## src/rtl/unified_mem_arbiter_if.sv

```systemverilog
// unified_mem_arbiter_if: request/grant/response bundle between IF, LSU, arbiter and unified RAM
//   slave  : arbiter side (takes requests and read data, drives grants, responses, RAM controls, stall)
//   master : environment side (fetch unit, LSU and RAM)
interface unified_mem_arbiter_if #(
  parameter int ADDR_W = 8,
  parameter int DATA_W = 32
);
  logic              if_req_i;
  logic [ADDR_W-1:0] if_addr_i;
  logic              if_gnt_o;
  logic              if_rvalid_o;
  logic [DATA_W-1:0] if_rdata_o;
  logic              d_req_i;
  logic              d_we_i;
  logic [ADDR_W-1:0] d_addr_i;
  logic [DATA_W-1:0] d_wdata_i;
  logic              d_gnt_o;
  logic              d_rvalid_o;
  logic [DATA_W-1:0] d_rdata_o;
  logic              mem_en_o;
  logic              mem_we_o;
  logic [ADDR_W-1:0] mem_addr_o;
  logic [DATA_W-1:0] mem_wdata_o;
  logic [DATA_W-1:0] mem_rdata_i;
  logic              stall_o;
  modport slave (
    input  if_req_i, if_addr_i, d_req_i, d_we_i, d_addr_i, d_wdata_i, mem_rdata_i,
    output if_gnt_o, if_rvalid_o, if_rdata_o, d_gnt_o, d_rvalid_o, d_rdata_o,
           mem_en_o, mem_we_o, mem_addr_o, mem_wdata_o, stall_o
  );
  modport master (
    output if_req_i, if_addr_i, d_req_i, d_we_i, d_addr_i, d_wdata_i, mem_rdata_i,
    input  if_gnt_o, if_rvalid_o, if_rdata_o, d_gnt_o, d_rvalid_o, d_rdata_o,
           mem_en_o, mem_we_o, mem_addr_o, mem_wdata_o, stall_o
  );
endinterface

```

## src/rtl/unified_mem_arbiter.sv

```systemverilog
// unified_mem_arbiter: shares one single-ported sync-read RAM between instruction fetch and the LSU
//   clk : rising-edge clock
//   rst : asynchronous active-low reset
//   bus : unified_mem_arbiter_if.slave (IF/LSU request-grant-response, RAM controls, stall)
//   ARB_STARVE_GUARD_EN (macro): after STARVE_LIMIT consecutive conflict losses IF wins the next conflict
module unified_mem_arbiter #(
  parameter int ADDR_W       = 8,
  parameter int DATA_W       = 32,
  parameter int STARVE_LIMIT = 3
) (
  input logic                  clk,
  input logic                  rst,
  unified_mem_arbiter_if.slave bus
);
  typedef enum logic [1:0] {NONE, RESP_IF, RESP_D} state_e;
  state_e state_q, state_d;
  logic   conflict, if_pri, if_gnt, d_gnt;
  assign conflict = bus.if_req_i & bus.d_req_i;
`ifdef ARB_STARVE_GUARD_EN
  localparam int CNT_W = $clog2(STARVE_LIMIT + 2);
  logic [CNT_W-1:0] cnt_q, cnt_d;
  logic             cnt_max;
  assign cnt_max = cnt_q == CNT_W'(STARVE_LIMIT);
  assign if_pri  = conflict & cnt_max;
  assign cnt_d   = if_gnt ? '0 : (conflict && !cnt_max) ? cnt_q + 1'b1 : cnt_q;
  always_ff @(posedge clk or negedge rst) begin
    if (!rst) cnt_q <= '0;
    else      cnt_q <= cnt_d;
  end
`else
  assign if_pri = 1'b0;
`endif
  // Grants are forced low while reset is held so the RAM sees no access.
  assign d_gnt  = rst & bus.d_req_i & ~if_pri;
  assign if_gnt = rst & bus.if_req_i & ~d_gnt;
  assign bus.if_gnt_o    = if_gnt;
  assign bus.d_gnt_o     = d_gnt;
  assign bus.stall_o     = bus.if_req_i & ~if_gnt;
  assign bus.mem_en_o    = if_gnt | d_gnt;
  assign bus.mem_we_o    = d_gnt & bus.d_we_i;
  assign bus.mem_addr_o  = d_gnt ? bus.d_addr_i : if_gnt ? bus.if_addr_i : '0;
  assign bus.mem_wdata_o = d_gnt ? bus.d_wdata_i : '0;
  // The owner of next cycle's read data; stores produce no response.
  assign state_d = if_gnt ? RESP_IF : (d_gnt && !bus.d_we_i) ? RESP_D : NONE;
  always_ff @(posedge clk or negedge rst) begin
    if (!rst) state_q <= NONE;
    else      state_q <= state_d;
  end
  assign bus.if_rvalid_o = state_q == RESP_IF;
  assign bus.d_rvalid_o  = state_q == RESP_D;
  assign bus.if_rdata_o  = bus.if_rvalid_o ? bus.mem_rdata_i : '0;
  assign bus.d_rdata_o   = bus.d_rvalid_o ? bus.mem_rdata_i : '0;
endmodule

```

## src/flat_wrapper.sv

```systemverilog
// flat-port wrapper written by rule: the top's interface ports become plain ports
module unified_mem_arbiter_flat 
#(
  parameter int ADDR_W       = 8,
  parameter int DATA_W       = 32,
  parameter int STARVE_LIMIT = 3
)
  (clk, rst, bus_if_req_i, bus_if_addr_i, bus_d_req_i, bus_d_we_i, bus_d_addr_i, bus_d_wdata_i, bus_mem_rdata_i, bus_if_gnt_o, bus_if_rvalid_o, bus_if_rdata_o, bus_d_gnt_o, bus_d_rvalid_o, bus_d_rdata_o, bus_mem_en_o, bus_mem_we_o, bus_mem_addr_o, bus_mem_wdata_o, bus_stall_o);
  unified_mem_arbiter_if #(.ADDR_W(ADDR_W), .DATA_W(DATA_W)) bus_i ();
  input logic clk;
  input logic rst;
  input wire logic [$bits(bus_i.if_req_i)-1:0] bus_if_req_i;
  input wire logic [$bits(bus_i.if_addr_i)-1:0] bus_if_addr_i;
  input wire logic [$bits(bus_i.d_req_i)-1:0] bus_d_req_i;
  input wire logic [$bits(bus_i.d_we_i)-1:0] bus_d_we_i;
  input wire logic [$bits(bus_i.d_addr_i)-1:0] bus_d_addr_i;
  input wire logic [$bits(bus_i.d_wdata_i)-1:0] bus_d_wdata_i;
  input wire logic [$bits(bus_i.mem_rdata_i)-1:0] bus_mem_rdata_i;
  output wire logic [$bits(bus_i.if_gnt_o)-1:0] bus_if_gnt_o;
  output wire logic [$bits(bus_i.if_rvalid_o)-1:0] bus_if_rvalid_o;
  output wire logic [$bits(bus_i.if_rdata_o)-1:0] bus_if_rdata_o;
  output wire logic [$bits(bus_i.d_gnt_o)-1:0] bus_d_gnt_o;
  output wire logic [$bits(bus_i.d_rvalid_o)-1:0] bus_d_rvalid_o;
  output wire logic [$bits(bus_i.d_rdata_o)-1:0] bus_d_rdata_o;
  output wire logic [$bits(bus_i.mem_en_o)-1:0] bus_mem_en_o;
  output wire logic [$bits(bus_i.mem_we_o)-1:0] bus_mem_we_o;
  output wire logic [$bits(bus_i.mem_addr_o)-1:0] bus_mem_addr_o;
  output wire logic [$bits(bus_i.mem_wdata_o)-1:0] bus_mem_wdata_o;
  output wire logic [$bits(bus_i.stall_o)-1:0] bus_stall_o;
  assign bus_i.if_req_i = bus_if_req_i;
  assign bus_i.if_addr_i = bus_if_addr_i;
  assign bus_i.d_req_i = bus_d_req_i;
  assign bus_i.d_we_i = bus_d_we_i;
  assign bus_i.d_addr_i = bus_d_addr_i;
  assign bus_i.d_wdata_i = bus_d_wdata_i;
  assign bus_i.mem_rdata_i = bus_mem_rdata_i;
  assign bus_if_gnt_o = bus_i.if_gnt_o;
  assign bus_if_rvalid_o = bus_i.if_rvalid_o;
  assign bus_if_rdata_o = bus_i.if_rdata_o;
  assign bus_d_gnt_o = bus_i.d_gnt_o;
  assign bus_d_rvalid_o = bus_i.d_rvalid_o;
  assign bus_d_rdata_o = bus_i.d_rdata_o;
  assign bus_mem_en_o = bus_i.mem_en_o;
  assign bus_mem_we_o = bus_i.mem_we_o;
  assign bus_mem_addr_o = bus_i.mem_addr_o;
  assign bus_mem_wdata_o = bus_i.mem_wdata_o;
  assign bus_stall_o = bus_i.stall_o;
  unified_mem_arbiter #(.ADDR_W(ADDR_W), .DATA_W(DATA_W), .STARVE_LIMIT(STARVE_LIMIT)) u_core (.clk(clk), .rst(rst), .bus(bus_i));
endmodule
```

## config.mk

```make
export PLATFORM = asap7
export DESIGN_NAME = unified_mem_arbiter_flat
export DESIGN_NICKNAME = d
export VERILOG_FILES = /design/src/rtl/unified_mem_arbiter_if.sv /design/src/rtl/unified_mem_arbiter.sv /design/src/flat_wrapper.sv
export SDC_FILE = /design/constraint.sdc
export NUM_CORES = 1
export LEC_CHECK = 0
export BUFFER_PORTS_ARGS = -buffer_cell BUFx2_ASAP7_75t_R
export CAP_MARGIN = 10
export CORE_MARGIN = 2
export CORE_UTILIZATION = 32
export CORNER = BC
export CTS_CLUSTER_SIZE = 24
export DETAILED_ROUTE_END_ITERATION = 10
export HOLD_SLACK_MARGIN = 10.0
export PLACE_DENSITY = 0.94
export SETUP_SLACK_MARGIN = 20.0
export SYNTH_ARGS = -nofsm -noshare
export SYNTH_HDL_FRONTEND = slang
export SYNTH_SLANG_ARGS = --single-unit
export TNS_END_PERCENT = 1
```

## constraint.sdc

```tcl
# times in ps, capacitances in fF
create_clock -name clk -period 260 [get_ports clk]
set_input_delay 26 -clock clk [delete_from_list [all_inputs] [get_ports clk]]
set_output_delay 26 -clock clk [all_outputs]
set_load 1 [all_outputs]
```

## asap7_excerpts/config.mk

```make
# Excerpt of asap7/config.mk
# A value set with ?= is a default, which the design's own settings replace.
export DONT_USE_CELLS          = *x1p*_ASAP7* *xp*_ASAP7*
export DONT_USE_CELLS          += SDF* ICG*
export IO_PLACER_H             ?= M4
export IO_PLACER_V             ?= M5
export PLACE_DENSITY ?= 0.60
export MIN_ROUTING_LAYER       ?= M2
export MIN_CLK_ROUTING_LAYER   ?= M4
export MAX_ROUTING_LAYER       ?= M7
```

## asap7_excerpts/tech.lef

```lef
# Excerpt of asap7/lef/asap7_tech_1x_201209.lef
LAYER M2
  TYPE ROUTING ;
  DIRECTION HORIZONTAL ;
  WIDTH 0.018 ;
  PITCH 0.045 0.036 ;
END M2
LAYER M3
  TYPE ROUTING ;
  DIRECTION VERTICAL ;
  PITCH 0.036 ;
  WIDTH 0.018 ;
END M3
LAYER M4
  TYPE ROUTING ;
  DIRECTION HORIZONTAL ;
  PITCH 0.048 ;
  WIDTH 0.024 ;
END M4
LAYER M5
  TYPE ROUTING ;
  DIRECTION VERTICAL ;
  PITCH 0.048 ;
  WIDTH 0.024 ;
END M5
LAYER M6
  TYPE ROUTING ;
  DIRECTION HORIZONTAL ;
  PITCH 0.064 ;
  WIDTH 0.032 ;
END M6
LAYER M7
  TYPE ROUTING ;
  DIRECTION VERTICAL ;
  PITCH 0.064 ;
  WIDTH 0.032 ;
  TYPE ROUTING ;
  DIRECTION VERTICAL ;
END M7
# Excerpt of asap7/lef/asap7sc7p5t_28_R_1x_220121a.lef
SITE asap7sc7p5t
  CLASS CORE ;
  SIZE 0.054 BY 0.270 ;
END asap7sc7p5t
```

## asap7_excerpts/setRC.tcl

```tcl
# Excerpt of asap7/setRC.tcl
# Resistance in kohm and capacitance in fF, per um of wire. Final timing uses extracted values instead.
set_layer_rc -layer M2 -resistance 4.62311E-02 -capacitance 1.84542E-01
set_layer_rc -layer M3 -resistance 3.63251E-02 -capacitance 1.53955E-01
set_layer_rc -layer M4 -resistance 2.03083E-02 -capacitance 1.89434E-01
set_layer_rc -layer M5 -resistance 1.93005E-02 -capacitance 1.71593E-01
set_layer_rc -layer M6 -resistance 1.18619E-02 -capacitance 1.76146E-01
set_layer_rc -layer M7 -resistance 1.25311E-02 -capacitance 1.47030E-01
set_wire_rc -signal -resistance 3.23151E-02 -capacitance 1.73323E-01
set_wire_rc -clock -resistance 5.13971E-02 -capacitance 1.44549E-01
```

## asap7_excerpts/cells.lib

```liberty
/* Excerpt of the cell library that the flow read, with its values unchanged. It holds, for a
   selection of cell families, the type with the most total area after synthesis (run 1). It also
   covers part of the worst setup path after layout (run 1). Some of that path's arcs have their
   delay table, in full. All files have the units and conditions of the first. Everything else is
   left out. */
/* asap7/lib/NLDM/asap7sc7p5t_AO_RVT_FF_nldm_211120.lib.gz */
library (asap7sc7p5t_AO_RVT_FF_nldm_211120) {
  delay_model : table_lookup;
  capacitive_load_unit (1,ff);
  leakage_power_unit : "1pW";
  time_unit : "1ps";
  voltage_unit : "1V";
  input_threshold_pct_fall : 50;
  input_threshold_pct_rise : 50;
  nom_temperature : 0;
  nom_voltage : 0.77;
  output_threshold_pct_fall : 50;
  output_threshold_pct_rise : 50;
  slew_lower_threshold_pct_fall : 10;
  slew_lower_threshold_pct_rise : 10;
  slew_upper_threshold_pct_fall : 90;
  slew_upper_threshold_pct_rise : 90;
  operating_conditions (PVT_0P77V_0C) {
    process : 1;
    temperature : 0;
    voltage : 0.77;
  }
  cell (AO32x1_ASAP7_75t_R) {
    area : 0.11664;
    leakage_power () {
      value : 81.0493;
    }
    pin (Y) {
      direction : output;
      function : "(A1 * A2 * A3) + (B1 * B2)";
      max_capacitance : 46.08;
    }
    pin (A1) {
      direction : input;
      capacitance : 0.555933;
    }
    pin (A2) {
      direction : input;
      capacitance : 0.469737;
    }
    pin (A3) {
      direction : input;
      capacitance : 0.517448;
    }
    pin (B1) {
      direction : input;
      capacitance : 0.485909;
    }
    pin (B2) {
      direction : input;
      capacitance : 0.443089;
    }
  }
}
/* asap7/lib/NLDM/asap7sc7p5t_INVBUF_RVT_FF_nldm_220122.lib.gz */
library (asap7sc7p5t_INVBUF_RVT_FF_nldm_211120) {
  lu_table_template (delay_template_7x7_x1) {
    variable_1 : input_net_transition;
    variable_2 : total_output_net_capacitance;
  }
  cell (BUFx2_ASAP7_75t_R) {
    area : 0.0729;
    pin (Y) {
      direction : output;
      function : "A";
      max_capacitance : 92.16;
      timing () {
        related_pin : "A";
        timing_sense : positive_unate;
        timing_type : combinational;
        cell_rise (delay_template_7x7_x1) {
          index_1 ("5, 10, 20, 40, 80, 160, 320");
          index_2 ("1.44, 2.88, 5.76, 11.52, 23.04, 46.08, 92.16");
          values ( \
            "12.833, 15.1458, 19.2469, 27.0069, 42.2618, 72.6543, 133.354", \
            "14.375, 16.6819, 20.7855, 28.5441, 43.7948, 74.1835, 134.892", \
            "17.1077, 19.4002, 23.4934, 31.2509, 46.5124, 76.8973, 137.61", \
            "20.8177, 23.184, 27.2907, 35.1222, 50.3904, 80.7705, 141.482", \
            "25.6039, 28.1015, 32.3042, 40.0777, 55.4388, 85.8452, 146.558", \
            "31.6728, 34.398, 38.8072, 46.5747, 61.8341, 92.0182, 152.527", \
            "38.4882, 41.6179, 46.4592, 54.3858, 69.8277, 100.137, 160.306" \
          );
        }
      }
    }
    pin (A) {
      direction : input;
      capacitance : 0.577042;
    }
  }
  cell (BUFx6f_ASAP7_75t_R) {
    area : 0.1458;
    leakage_power () {
      value : 260.93;
    }
    pin (Y) {
      direction : output;
      function : "A";
      max_capacitance : 184.32;
    }
    pin (A) {
      direction : input;
      capacitance : 1.33316;
    }
  }
}
/* asap7/lib/NLDM/asap7sc7p5t_SIMPLE_RVT_FF_nldm_211120.lib.gz */
library (asap7sc7p5t_SIMPLE_RVT_FF_nldm_250407) {
  lu_table_template (delay_template_7x7) {
    variable_1 : input_net_transition;
    variable_2 : total_output_net_capacitance;
  }
  cell (AND3x1_ASAP7_75t_R) {
    area : 0.08748;
    cell_leakage_power : 64.4823;
    leakage_power () {
      value : 64.4823;
    }
    pin (Y) {
      direction : output;
      function : "(A * B * C)";
      max_capacitance : 46.08;
    }
    pin (A) {
      direction : input;
      capacitance : 0.653322;
    }
    pin (B) {
      direction : input;
      capacitance : 0.612447;
    }
    pin (C) {
      direction : input;
      capacitance : 0.645417;
    }
  }
  cell (AND3x2_ASAP7_75t_R) {
    area : 0.10206;
    pin (Y) {
      direction : output;
      function : "(A * B * C)";
      max_capacitance : 92.16;
      timing () {
        related_pin : "A";
        timing_sense : positive_unate;
        timing_type : combinational;
        cell_rise (delay_template_7x7) {
          index_1 ("5, 10, 20, 40, 80, 160, 320");
          index_2 ("1.44, 2.88, 5.76, 11.52, 23.04, 46.08, 92.16");
          values ( \
            "19.7908, 22.7188, 27.5813, 36.007, 51.625, 82.1707, 143.01", \
            "21.0839, 24.0122, 28.8687, 37.2853, 52.9175, 83.4654, 144.317", \
            "23.8646, 26.776, 31.6239, 40.0569, 55.6743, 86.2347, 147.083", \
            "28.2914, 31.2559, 36.2005, 44.7001, 60.3662, 90.9164, 151.755", \
            "34.4359, 37.4083, 42.3086, 50.8737, 66.7762, 97.4245, 158.276", \
            "42.8951, 46.0487, 51.075, 59.6349, 75.3844, 106.149, 167.247", \
            "54.5027, 57.9922, 63.3499, 72.1495, 87.9087, 118.352, 179.421" \
          );
        }
      }
    }
    pin (A) {
      direction : input;
      capacitance : 0.654126;
    }
    pin (B) {
      direction : input;
      capacitance : 0.612335;
    }
    pin (C) {
      direction : input;
      capacitance : 0.645518;
    }
  }
}
/* asap7/lib/NLDM/asap7sc7p5t_SEQ_RVT_FF_nldm_220123.lib */
library (asap7sc7p5t_SEQ_RVT_FF_nldm_220123) {
  lu_table_template (delay_template_7x7) {
    variable_1 : input_net_transition;
    variable_2 : total_output_net_capacitance;
  }
  cell (DFFASRHQNx1_ASAP7_75t_R) {
    area : 0.37908;
    leakage_power () {
      value : 190.671;
    }
    pin (QN) {
      direction : output;
      function : "IQN";
      max_capacitance : 46.08;
      timing () {
        related_pin : "CLK";
        timing_sense : non_unate;
        timing_type : rising_edge;
        cell_rise (delay_template_7x7) {
          index_1 ("5, 10, 20, 40, 80, 160, 320");
          index_2 ("0.72, 1.44, 2.88, 5.76, 11.52, 23.04, 46.08");
          values ( \
            "36.9439, 40.4758, 46.3054, 55.9834, 72.4464, 103.23, 163.707", \
            "38.459, 42.001, 47.8334, 57.5094, 74.0094, 104.727, 165.441", \
            "41.1668, 44.7092, 50.5411, 60.2201, 76.7139, 107.432, 168.159", \
            "45.1073, 48.6359, 54.4694, 64.1477, 80.6348, 111.372, 172.001", \
            "50.24, 53.786, 59.6159, 69.2883, 85.7843, 116.456, 177.253", \
            "56.9003, 60.432, 66.263, 75.9417, 92.3965, 123.158, 183.723", \
            "64.9872, 68.507, 74.3301, 83.9773, 100.474, 131.281, 191.669" \
          );
        }
      }
    }
    pin (CLK) {
      direction : input;
      capacitance : 0.503152;
    }
    pin (D) {
      direction : input;
      capacitance : 0.623429;
    }
    pin (RESETN) {
      direction : input;
      capacitance : 0.802909;
    }
    pin (SETN) {
      direction : input;
      capacitance : 1.16446;
    }
    ff (IQN,IQNN) {
      clear : "!SETN";
      clocked_on : "CLK";
      next_state : "!D";
      preset : "!RESETN";
    }
  }
}
```

**Yosys cells after proc, flatten, opt, wreduce, memory -nomap -nowiden**

Cells that the tools add are included.

- Add/subtract/negate cells: 0
- Multipliers: 0
- Divide/modulo/power cells: 0
- Order comparisons: 0
- Equal/unequal tests: 2
- Shifts and indexed selects: 0
- Muxes and demuxes: 7
- Bitwise logic cells: 8
- Reduce and logical (&&, ||, !) cells: 2

Operator list:

| operator | number |
|---|---|
| $mux 32 | 3 |
| $mux 8 | 2 |
| $and 1x1->1 | 5 |
| $mux 2 | 2 |
| $eq 2x1->1 const B | 1 |
| $eq 2x2->1 const B | 1 |
| $not 1->1 | 2 |
| $logic_and 1x1->1 | 1 |
| $logic_not 1->1 | 1 |
| $or 1x1->1 | 1 |

- Register bits: 2
- Bits in latches: 0
- Bits in writable memories: 0
- ROM bits: 0
- Input bits: 85
- Output and inout bits: 111
- Memories kept: 0

**Depth between registers and ports, before layout**

Gate-level depths: netlist (run 1).

- Word-level depth: 5
- Gate-level depth with buffers: 4
- Mapped depth without buffers: 2

**Worst setup path before layout (run 1)**

OpenSTA, ideal clock, no wires.

- Path kind: register to output
- Start point: reg u_core.state_q[0]
- End point: out bus_if_rdata_o[22]
- Data arrival time: 101.0 ps
- Required time: 234.0 ps
- Slack: 133.0 ps
- Cell stages (with the launch flop): 5
- Path buffers: 2
- Cell sequence: DFFASRHQNx1 BUFx6f INVx6 BUFx6f AND3x2

- Word-level cells in the longest chain between the ends: 2

RTL lines:

| what | line | RTL |
|---|---|---|
| start: declaration | unified_mem_arbiter.sv:16 | `state_e state_q, state_d;` |
| start signal: assignment | unified_mem_arbiter.sv:47 | `else state_q <= state_d;` |
| $eq 2x1->1 | unified_mem_arbiter.sv:49 | `assign bus.if_rvalid_o = state_q == RESP_IF;` |
| $mux 32 | unified_mem_arbiter.sv:51 | `assign bus.if_rdata_o = bus.if_rvalid_o ? bus.mem_rdata_i : '0;` |
| end: declaration | flat_wrapper.sv:21 | `output wire logic [$bits(bus_i.if_rdata_o)-1:0] bus_if_rdata_o;` |

Every way passes these cells.

**Worst setup path in the final report (run 1)**

- Start point: reg u_core.state_q[0]
- End point: out bus_d_rdata_o[27]

- Word-level cells in the longest chain between the ends: 2

RTL lines:

| what | line | RTL |
|---|---|---|
| $eq 2x2->1 | unified_mem_arbiter.sv:50 | `assign bus.d_rvalid_o = state_q == RESP_D;` |
| $mux 32 | unified_mem_arbiter.sv:52 | `assign bus.d_rdata_o = bus.d_rvalid_o ? bus.mem_rdata_i : '0;` |
| end: declaration | flat_wrapper.sv:24 | `output wire logic [$bits(bus_i.d_rdata_o)-1:0] bus_d_rdata_o;` |

Every way passes these cells.

**The excerpt's cells in the synthesized netlist (run 1)**

Cells by type:

| cell type | number | area of all instances (µm²) |
|---|---|---|
| AND3x1 | 60 | 5.249 |
| AND3x2 | 38 | 3.878 |
| BUFx6f | 8 | 1.166 |
| AO32x1 | 8 | 0.933 |
| DFFASRHQNx1 | 2 | 0.758 |
| BUFx2 | 3 | 0.219 |
| types not in the excerpt (10) | 24 | 2.479 |
| total | 143 | 14.682 |

**Worst setup path after layout (run 1), arc by arc**

With extracted wires. A load is pins plus wire; the timer also models wire resistance, so a delay can differ from the table's value at that load.

- Path kind: register to output
- Clock arrival at the launching flip-flop: 23.9 ps

Arc by arc:

| cell type | pins | transitions | input wire delay (ps) | input transition (ps) | load capacitance (fF) | cell delay (ps) |
|---|---|---|---|---|---|---|
| DFFASRHQNx1 | CLK -> QN | rise -> rise | 0.0 | 5.2 | 4.67 | 52.2 |
| BUFx3 | A -> Y | rise -> rise | 0.3 | 39.3 | 25.61 | 36.4 |
| AND3x2 | A -> Y | rise -> rise | 11.5 | 68.8 | 0.69 | 31.2 |
| BUFx2 | A -> Y | rise -> rise | 0.1 | 9.3 | 1.41 | 14.1 |

- Data arrival time: 169.7 ps
- Required time: 234.0 ps
- Slack: 64.3 ps

==> metrics.txt, run 1 <==
Detailed Routing Iterations Pass 1 3; synthesized flop and latch total 2; Area growth, synth to finish 91.36%; Hold Buf Count CTS 0; port buffer count 195; post-synthesis xor/xnor area fraction 0%; Reg clk slew, reported paths 5 ps; sequential share of the synthesized area 5.164%; CP peak stage delay 52 ps; CP arrival 170 ps; final worst setup slack 64.32 ps; area of the multi-input gates 10.82 sq um; CP max-delay cell DFFASRHQNx1; drt wl/cell 2.375 um; RePlAce Congestion 0.5930; Final Hold Viols 0; remaining global-route overflow 0; simple-gate share of the synthesized area 65.94%; Synthesis Warnings 1; Antenna diodes 0; Setup crit end kind output port; Clock Path Buffers 2; first-pass GRT wire length 1235 um; Setup violations, final 0; Post-DRT Antenna Nets 0; CP cell instances BUFx3 > AND3x2 > BUFx2; syn avg cell area 0.1027 sq um; total power 0.1323 mW; total wire length 881 um; Worst-Margin Slew 99.64 ps; Reg area 0.7582 sq um; dpl ws 90.24 ps; adder-cell share of the synthesized area 0%; clock sinks 2; Worst Setup Start Kind flip-flop; status finished clean; Initial Util 33.84%; largest net degree at the start of global routing 41; PD cells 4710 mW/mm^2; TritonCTS Buffers 3; Distinct cells, synth 16; crit-path max FO 33; post-cts resize count 0; hold crit path type input port to async pin; overall routing resource usage 8.768%; DP HPWL 779.8 um; Top reg by flops u_core.state_q; Fillers 258; Netlist Area Pre-Place 14.68 sq um; setup bufs post-CTS 0; critical path type flip-flop to output port; htree depth 1; first-iteration detailed-routing DRC count 112; DR vias 2211; cell count after synthesis 143; RSZ-0062 raised after global routing false; Compound-Gate Fraction of Synth Area 7.746%; WP data required 234 ps; share of cells above drive strength 1 76.78%; core area 43.39 sq um; placed instance area 27.88 sq um; Final Cell Area 28.10 sq um; Placed Cells 368; max_cap viols 0; largest area contributor in the netlist AND3x1; fin. max-slew vios 0; layout net count 410; top flop regs u_core.state_q x2; CP Buf/Inv Count 2; P_leak 19.18 nW; Die Ht 10.77 um; largest family of logic cells by synthesized area simple AND/OR/NAND/NOR gates; fin cells 371; DRC errors left 0; Synth top area share 35.75%; Rel. slew slack 68.86%; Finished Core Util 64.75%; CP Depth 3; max reg flops 2; DIE AREA 116.1 sq um; Via density 5.960; Synth area leaders AND3x1 (36%), AND3x2 (26%), BUFx6f (7.9%); CTS tree built; Final TNS setup 0 ps; Die W 10.77 um; Root Buffer BUFx2; share of the clock period used by the worst path 75.26%; vias in the first global route 2153; FP Rows 24; peak supply drop 0.0008468 V; I/O pins 196; minimum clock period 195.7 ps; maximum clock rate 5110 MHz; Fin Hold WS 16.55 ps; family with the most delay on the worst path flip-flops
==> worst paths after layout <==
kind	from	to	slack, ps
max in group asynchronous	rst	u_core.state_q[0]	225
max	u_core.state_q[0]	bus_d_rdata_o[27]	64
min	rst	u_core.state_q[1]	17
min in group clk	bus_if_req_i	u_core.state_q[0]	19
==> area by class of cell <==
type / instances / share of cell area, %
tie: 2 / 0.3114
sequential: 2 / 2.698
inverter: 5 / 1.194
tap: 48 / 4.982
timing repair buffer: 198 / 51.53
clock buffer: 3 / 0.7784
multi-input combinational: 113 / 38.51
==> cells in the final DEF, fill, tap and decap left out <==
cell / n
AND3x1: 60
INVx1: 3
DFFASRHQNx1: 2
INVx4: 1
BUFx3: 3
AND2x4: 2
OA21x2: 2
BUFx2: 198
TIEHIx1: 2
AO32x1: 8
AND2x2: 3
INVx6: 1
AND3x2: 38
==> logic make-up after synthesis <==
group,count (synthesis)
simple gates,103
buf+inv,27
compound gates,10
flops,2
other cells,1
==> synth_stat cells <==
cell,count
DFFASRHQNx1,2
AND2x2,3
BUFx12f,2
INVx6,1
BUFx6f,8
BUFx3,8
TIEHIx1,1
BUFx2,3
AND3x2,38
BUFx4f,1
INVx4,1
AO32x1,8
AND3x1,60
AND2x4,2
INVx1,3
OA21x2,2
==> layer usage <==
layer  track usage [%]  wire, um
M4               13.03       256
M7                   0         0
M3               14.29       308
M2               12.68       229
M5               4.322        87
M6                   0         0
==> where the power goes <==
group / leakage, nW / switching (mW) / total, mW / internal, mW
registers: 0.210 / 0.000685 / 0.00858 / 0.00790
logic: 18.8 / 0.0443 / 0.103 / 0.0582
clock network: 0.130 / 0.00619 / 0.0212 / 0.0150
total: 19.2 / 0.0511 / 0.132 / 0.0812
Power figures use the tool's default switching activity.
==> inputs of run 2 (changes only) <==
--- a/config.mk
+++ b/config.mk
@@ -8,12 +8,12 @@
 export BUFFER_PORTS_ARGS = -buffer_cell BUFx2_ASAP7_75t_R
 export CAP_MARGIN = 10
 export CORE_MARGIN = 2
-export CORE_UTILIZATION = 32
+export CORE_UTILIZATION = 30
 export CORNER = BC
 export CTS_CLUSTER_SIZE = 24
 export DETAILED_ROUTE_END_ITERATION = 10
 export HOLD_SLACK_MARGIN = 10.0
-export PLACE_DENSITY = 0.94
+export PLACE_DENSITY = 0.9
 export SETUP_SLACK_MARGIN = 20.0
 export SYNTH_ARGS = -nofsm -noshare
 export SYNTH_HDL_FRONTEND = slang
==> constraint.sdc (replaced) <==
# times in ps, capacitances in fF
create_clock -name clk -period 190 [get_ports clk]
set_input_delay 19 -clock clk [delete_from_list [all_inputs] [get_ports clk]]
set_output_delay 19 -clock clk [all_outputs]
set_load 1 [all_outputs]
==> metrics.txt, run 2 (same netlist as run 1, synthesis figures left out) <==
CP Buf/Inv Count 2; CP cell instances INVx4 > AND3x2 > BUFx2; placed instance area 28.17 sq um; top flop regs u_core.state_q x2; Reg area 0.7582 sq um; PD cells 6430 mW/mm^2; DRC errors left 0; max_cap viols 0; crit-path max FO 33; critical path type flip-flop to output port; Setup violations, final 0; Fillers 269; Worst Setup Start Kind flip-flop; Final Cell Area 28.82 sq um; DR vias 2247; first-iteration detailed-routing DRC count 96; area of the multi-input gates 10.82 sq um; RSZ-0062 raised after global routing true; fin cells 379; Rel. slew slack 81.90%; Area growth, synth to finish 96.33%; Fin Hold WS 11.36 ps; remaining global-route overflow 0; first-pass GRT wire length 1255 um; Setup crit end kind output port; FP Rows 25; port buffer count 195; Detailed Routing Iterations Pass 1 3; Finished Core Util 61.78%; vias in the first global route 2153; clock sinks 2; CP arrival 149 ps; status finished clean; Initial Util 31.47%; layout net count 416; Final Hold Viols 0; DIE AREA 120.9 sq um; RePlAce Congestion 0.5762; hold crit path type input port to flip-flop; Post-DRT Antenna Nets 0; Top reg by flops u_core.state_q; maximum clock rate 5957 MHz; TritonCTS Buffers 3; max reg flops 2; Clock Path Buffers 2; commonest cells after routing, fill and taps aside BUFx2 (200), AND3x1 (60), AND3x2 (38); fin. max-slew vios 0; Reg clk slew, reported paths 6 ps; htree depth 1; Placed Cells 372; Root Buffer BUFx2; minimum clock period 167.9 ps; CP peak stage delay 50 ps; Worst-Margin Slew 57.91 ps; core area 46.66 sq um; largest net degree at the start of global routing 34; peak supply drop 0.001482 V; P_leak 20.01 nW; family with the most delay on the worst path flip-flops; Die W 11.00 um; overall routing resource usage 8.166%; Antenna diodes 0; Via density 5.929; DP HPWL 767.2 um; drt wl/cell 2.306 um; Final TNS setup 0 ps; WP data required 171 ps; Die Ht 11.00 um; CP max-delay cell DFFASRHQNx1; commonest non-fill, non-tap cell in the layout BUFx2; total wire length 874 um; I/O pins 196; share of the clock period used by the worst path 88.35%; share of cells above drive strength 1 77.20%; CTS tree built
==> run 2: changes by cell type in the layout (fill, tap and decap cells not counted) <==
cell    previous run  this run
BUFx6f             0         3
BUFx2            198       200
INVx4              1         2
==> run 2: what timing repair did <==
action / 4_1_cts / 5_1_grt
setup buffers: 0 / 1
cloned: 0 / 1
gates resized for setup: 1 / 2
pin swaps: 0 / 0
endpoints found under the setup margin: 10 / 44
hold endpoints to repair: 2 / 0
hold buffers: 2 / 0
==> run 2: final timing paths <==
path	start	end	slack (ps)	cells past startpoint
min in group asynchronous	rst	u_core.state_q[1]	24	3
max in group asynchronous	rst	u_core.state_q[0]	150	3
min	bus_if_req_i	u_core.state_q[0]	11	2
max	u_core.state_q[1]	bus_d_rdata_o[22]	22	3
==> run 2: report_power, final <==
part / internal, mW / switching (mW)
Clock: 0.0206 / 0.00914
Sequential: 0.0108 / 0.000624
Combinational: 0.0825 / 0.0617
==> run 2: metrics by stage <==
stage,setup WS (ps),power (mW)
global route,18.62,0.1937
floorplan,70.05,0.08462
CTS,19.16,0.1849
finish,22.13,0.1853
global placement,45.65,0.1523
detailed placement,44.74,0.1537
==> run 2: final cells by class <==
| class | instances | area share (%) |
|---|---|---|
| Clock buffer | 3 | 0.7587 |
| Inverter | 5 | 1.163 |
| Multi-Input combinational cell | 113 | 37.53 |
| Sequential cell | 2 | 2.630 |
| Tap cell | 50 | 5.058 |
| Tie cell | 2 | 0.3035 |
| Timing Repair Buffer | 203 | 52.25 |
| Timing Repair inverter | 1 | 0.3035 |
==> run 2: per-layer routing <==
metal,vias to the layer above,global-route usage (%),routed length [um],part of all wire [%]
M1,895,-,-,-
M2,1012,11.94,244,28
M3,258,12.35,300,34
M4,80,12.76,247,28
M5,2,4.486,82,9.4
M6,0,0,0,0
M7,-,0,0,0
==> inputs of run 3 (changes only) <==
--- a/config.mk
+++ b/config.mk
@@ -14,6 +14,7 @@
 export DETAILED_ROUTE_END_ITERATION = 10
 export HOLD_SLACK_MARGIN = 10.0
 export PLACE_DENSITY = 0.9
+export REMOVE_ABC_BUFFERS = 1
 export SETUP_SLACK_MARGIN = 20.0
 export SYNTH_ARGS = -nofsm -noshare
 export SYNTH_HDL_FRONTEND = slang
==> metrics.txt, run 3 (same netlist as run 1, synthesis figures left out) <==
top flop regs u_core.state_q x2; peak supply drop 0.001477 V; vias in the first global route 2105; RePlAce Congestion 0.6034; fin. max-slew vios 0; largest net degree at the start of global routing 35; Placed Cells 372; CTS tree built; commonest cells after routing, fill and taps aside BUFx2 (200), AND3x1 (60), AND3x2 (38); DRC errors left 0; port buffer count 195; Worst Setup Start Kind flip-flop; Reg clk slew, reported paths 5 ps; Setup crit end kind output port; share of the clock period used by the worst path 87.55%; minimum clock period 166.3 ps; DP HPWL 804.7 um; critical path type flip-flop to output port; RSZ-0062 raised after global routing false; placed instance area 28.11 sq um; status finished clean; htree depth 1; Top reg by flops u_core.state_q; Final Cell Area 28.65 sq um; Antenna diodes 0; TritonCTS Buffers 3; Die W 11.00 um; max_cap viols 0; max reg flops 2; remaining global-route overflow 0; maximum clock rate 6012 MHz; Rel. slew slack 81.80%; Worst-Margin Slew 58.23 ps; clock sinks 2; P_leak 19.74 nW; WP data required 171 ps; area of the multi-input gates 10.82 sq um; hold crit path type input port to flip-flop; first-pass GRT wire length 1271 um; I/O pins 196; Area growth, synth to finish 95.13%; Fillers 268; Fin Hold WS 11.22 ps; commonest non-fill, non-tap cell in the layout BUFx2; share of cells above drive strength 1 77.13%; Final TNS setup 0 ps; overall routing resource usage 8.349%; CP arrival 147 ps; Root Buffer BUFx2; DR vias 2297; PD cells 6437 mW/mm^2; crit-path max FO 33; Final Hold Viols 0; Reg area 0.7582 sq um; DIE AREA 120.9 sq um; Setup violations, final 0; Post-DRT Antenna Nets 0; Clock Path Buffers 2; FP Rows 25; drt wl/cell 2.394 um; Via density 6.077; fin cells 378; Die Ht 11.00 um; total wire length 905 um; Initial Util 31.47%; total power 0.1844 mW; Detailed Routing Iterations Pass 1 3; core area 46.66 sq um; first-iteration detailed-routing DRC count 131; layout net count 415
-- run 3: what timing repair did --
item | in CTS | in global routing
hold buffers | 2 | 0
setup buffers | 1 | 0
endpoints found under the setup margin | 24 | 33
gates resized for setup | 0 | 1
endpoints found under the hold margin | 2 | 0
-- run 3: final cells by class --
cell class	count	share of cell area, %
multi-input cells	113	37.76
clock buffers	3	0.7634
tie cells	2	0.3053
inverters	5	1.170
flip-flops and latches	2	2.646
well taps	50	5.089
repair buffers	203	52.26
-- run 3: final timing paths --
check                      cells past startpoint  slack [ps]         startpoint            endpoint
worst max-delay path                           3          24  u_core.state_q[1]  bus_if_rdata_o[28]
worst min-delay path                           2          11       bus_if_req_i   u_core.state_q[0]
max in group asynchronous                      3         154                rst   u_core.state_q[1]
min in group asynchronous                      3          22                rst   u_core.state_q[0]
-- run 3: layer usage --
metal	wire, um	vias to the layer above	track usage (%)
M4	286	52	13.65
M7	0	-	0
M3	262	298	10.47
M1	-	893	-
M2	301	1052	15.44
M6	1	0	0
M5	53	2	3.069
-- run 3: power by group --
group          leakage (nW)  switching, mW  internal, mW
clock                 0.130        0.00859        0.0206
combinational          19.4         0.0619        0.0818
sequential            0.210       0.000685        0.0108
total                  19.7         0.0712         0.113
-- run 3: critical path, cell delays in order, from the launching register on --
cell and delay [ps]:
DFFASRHQNx1 49, BUFx4f 32, AND3x2 24, BUFx2 14
-- run 3: through the flow --
stage | util (%) | setup slack (ps)
after floorplan | - | -0.3650
after global placement | 60.25 | 45.57
after detailed placement | 60.25 | 43.63
after CTS | 61.34 | 19.61
after global routing | 61.41 | 20.65
final | 61.41 | 23.66
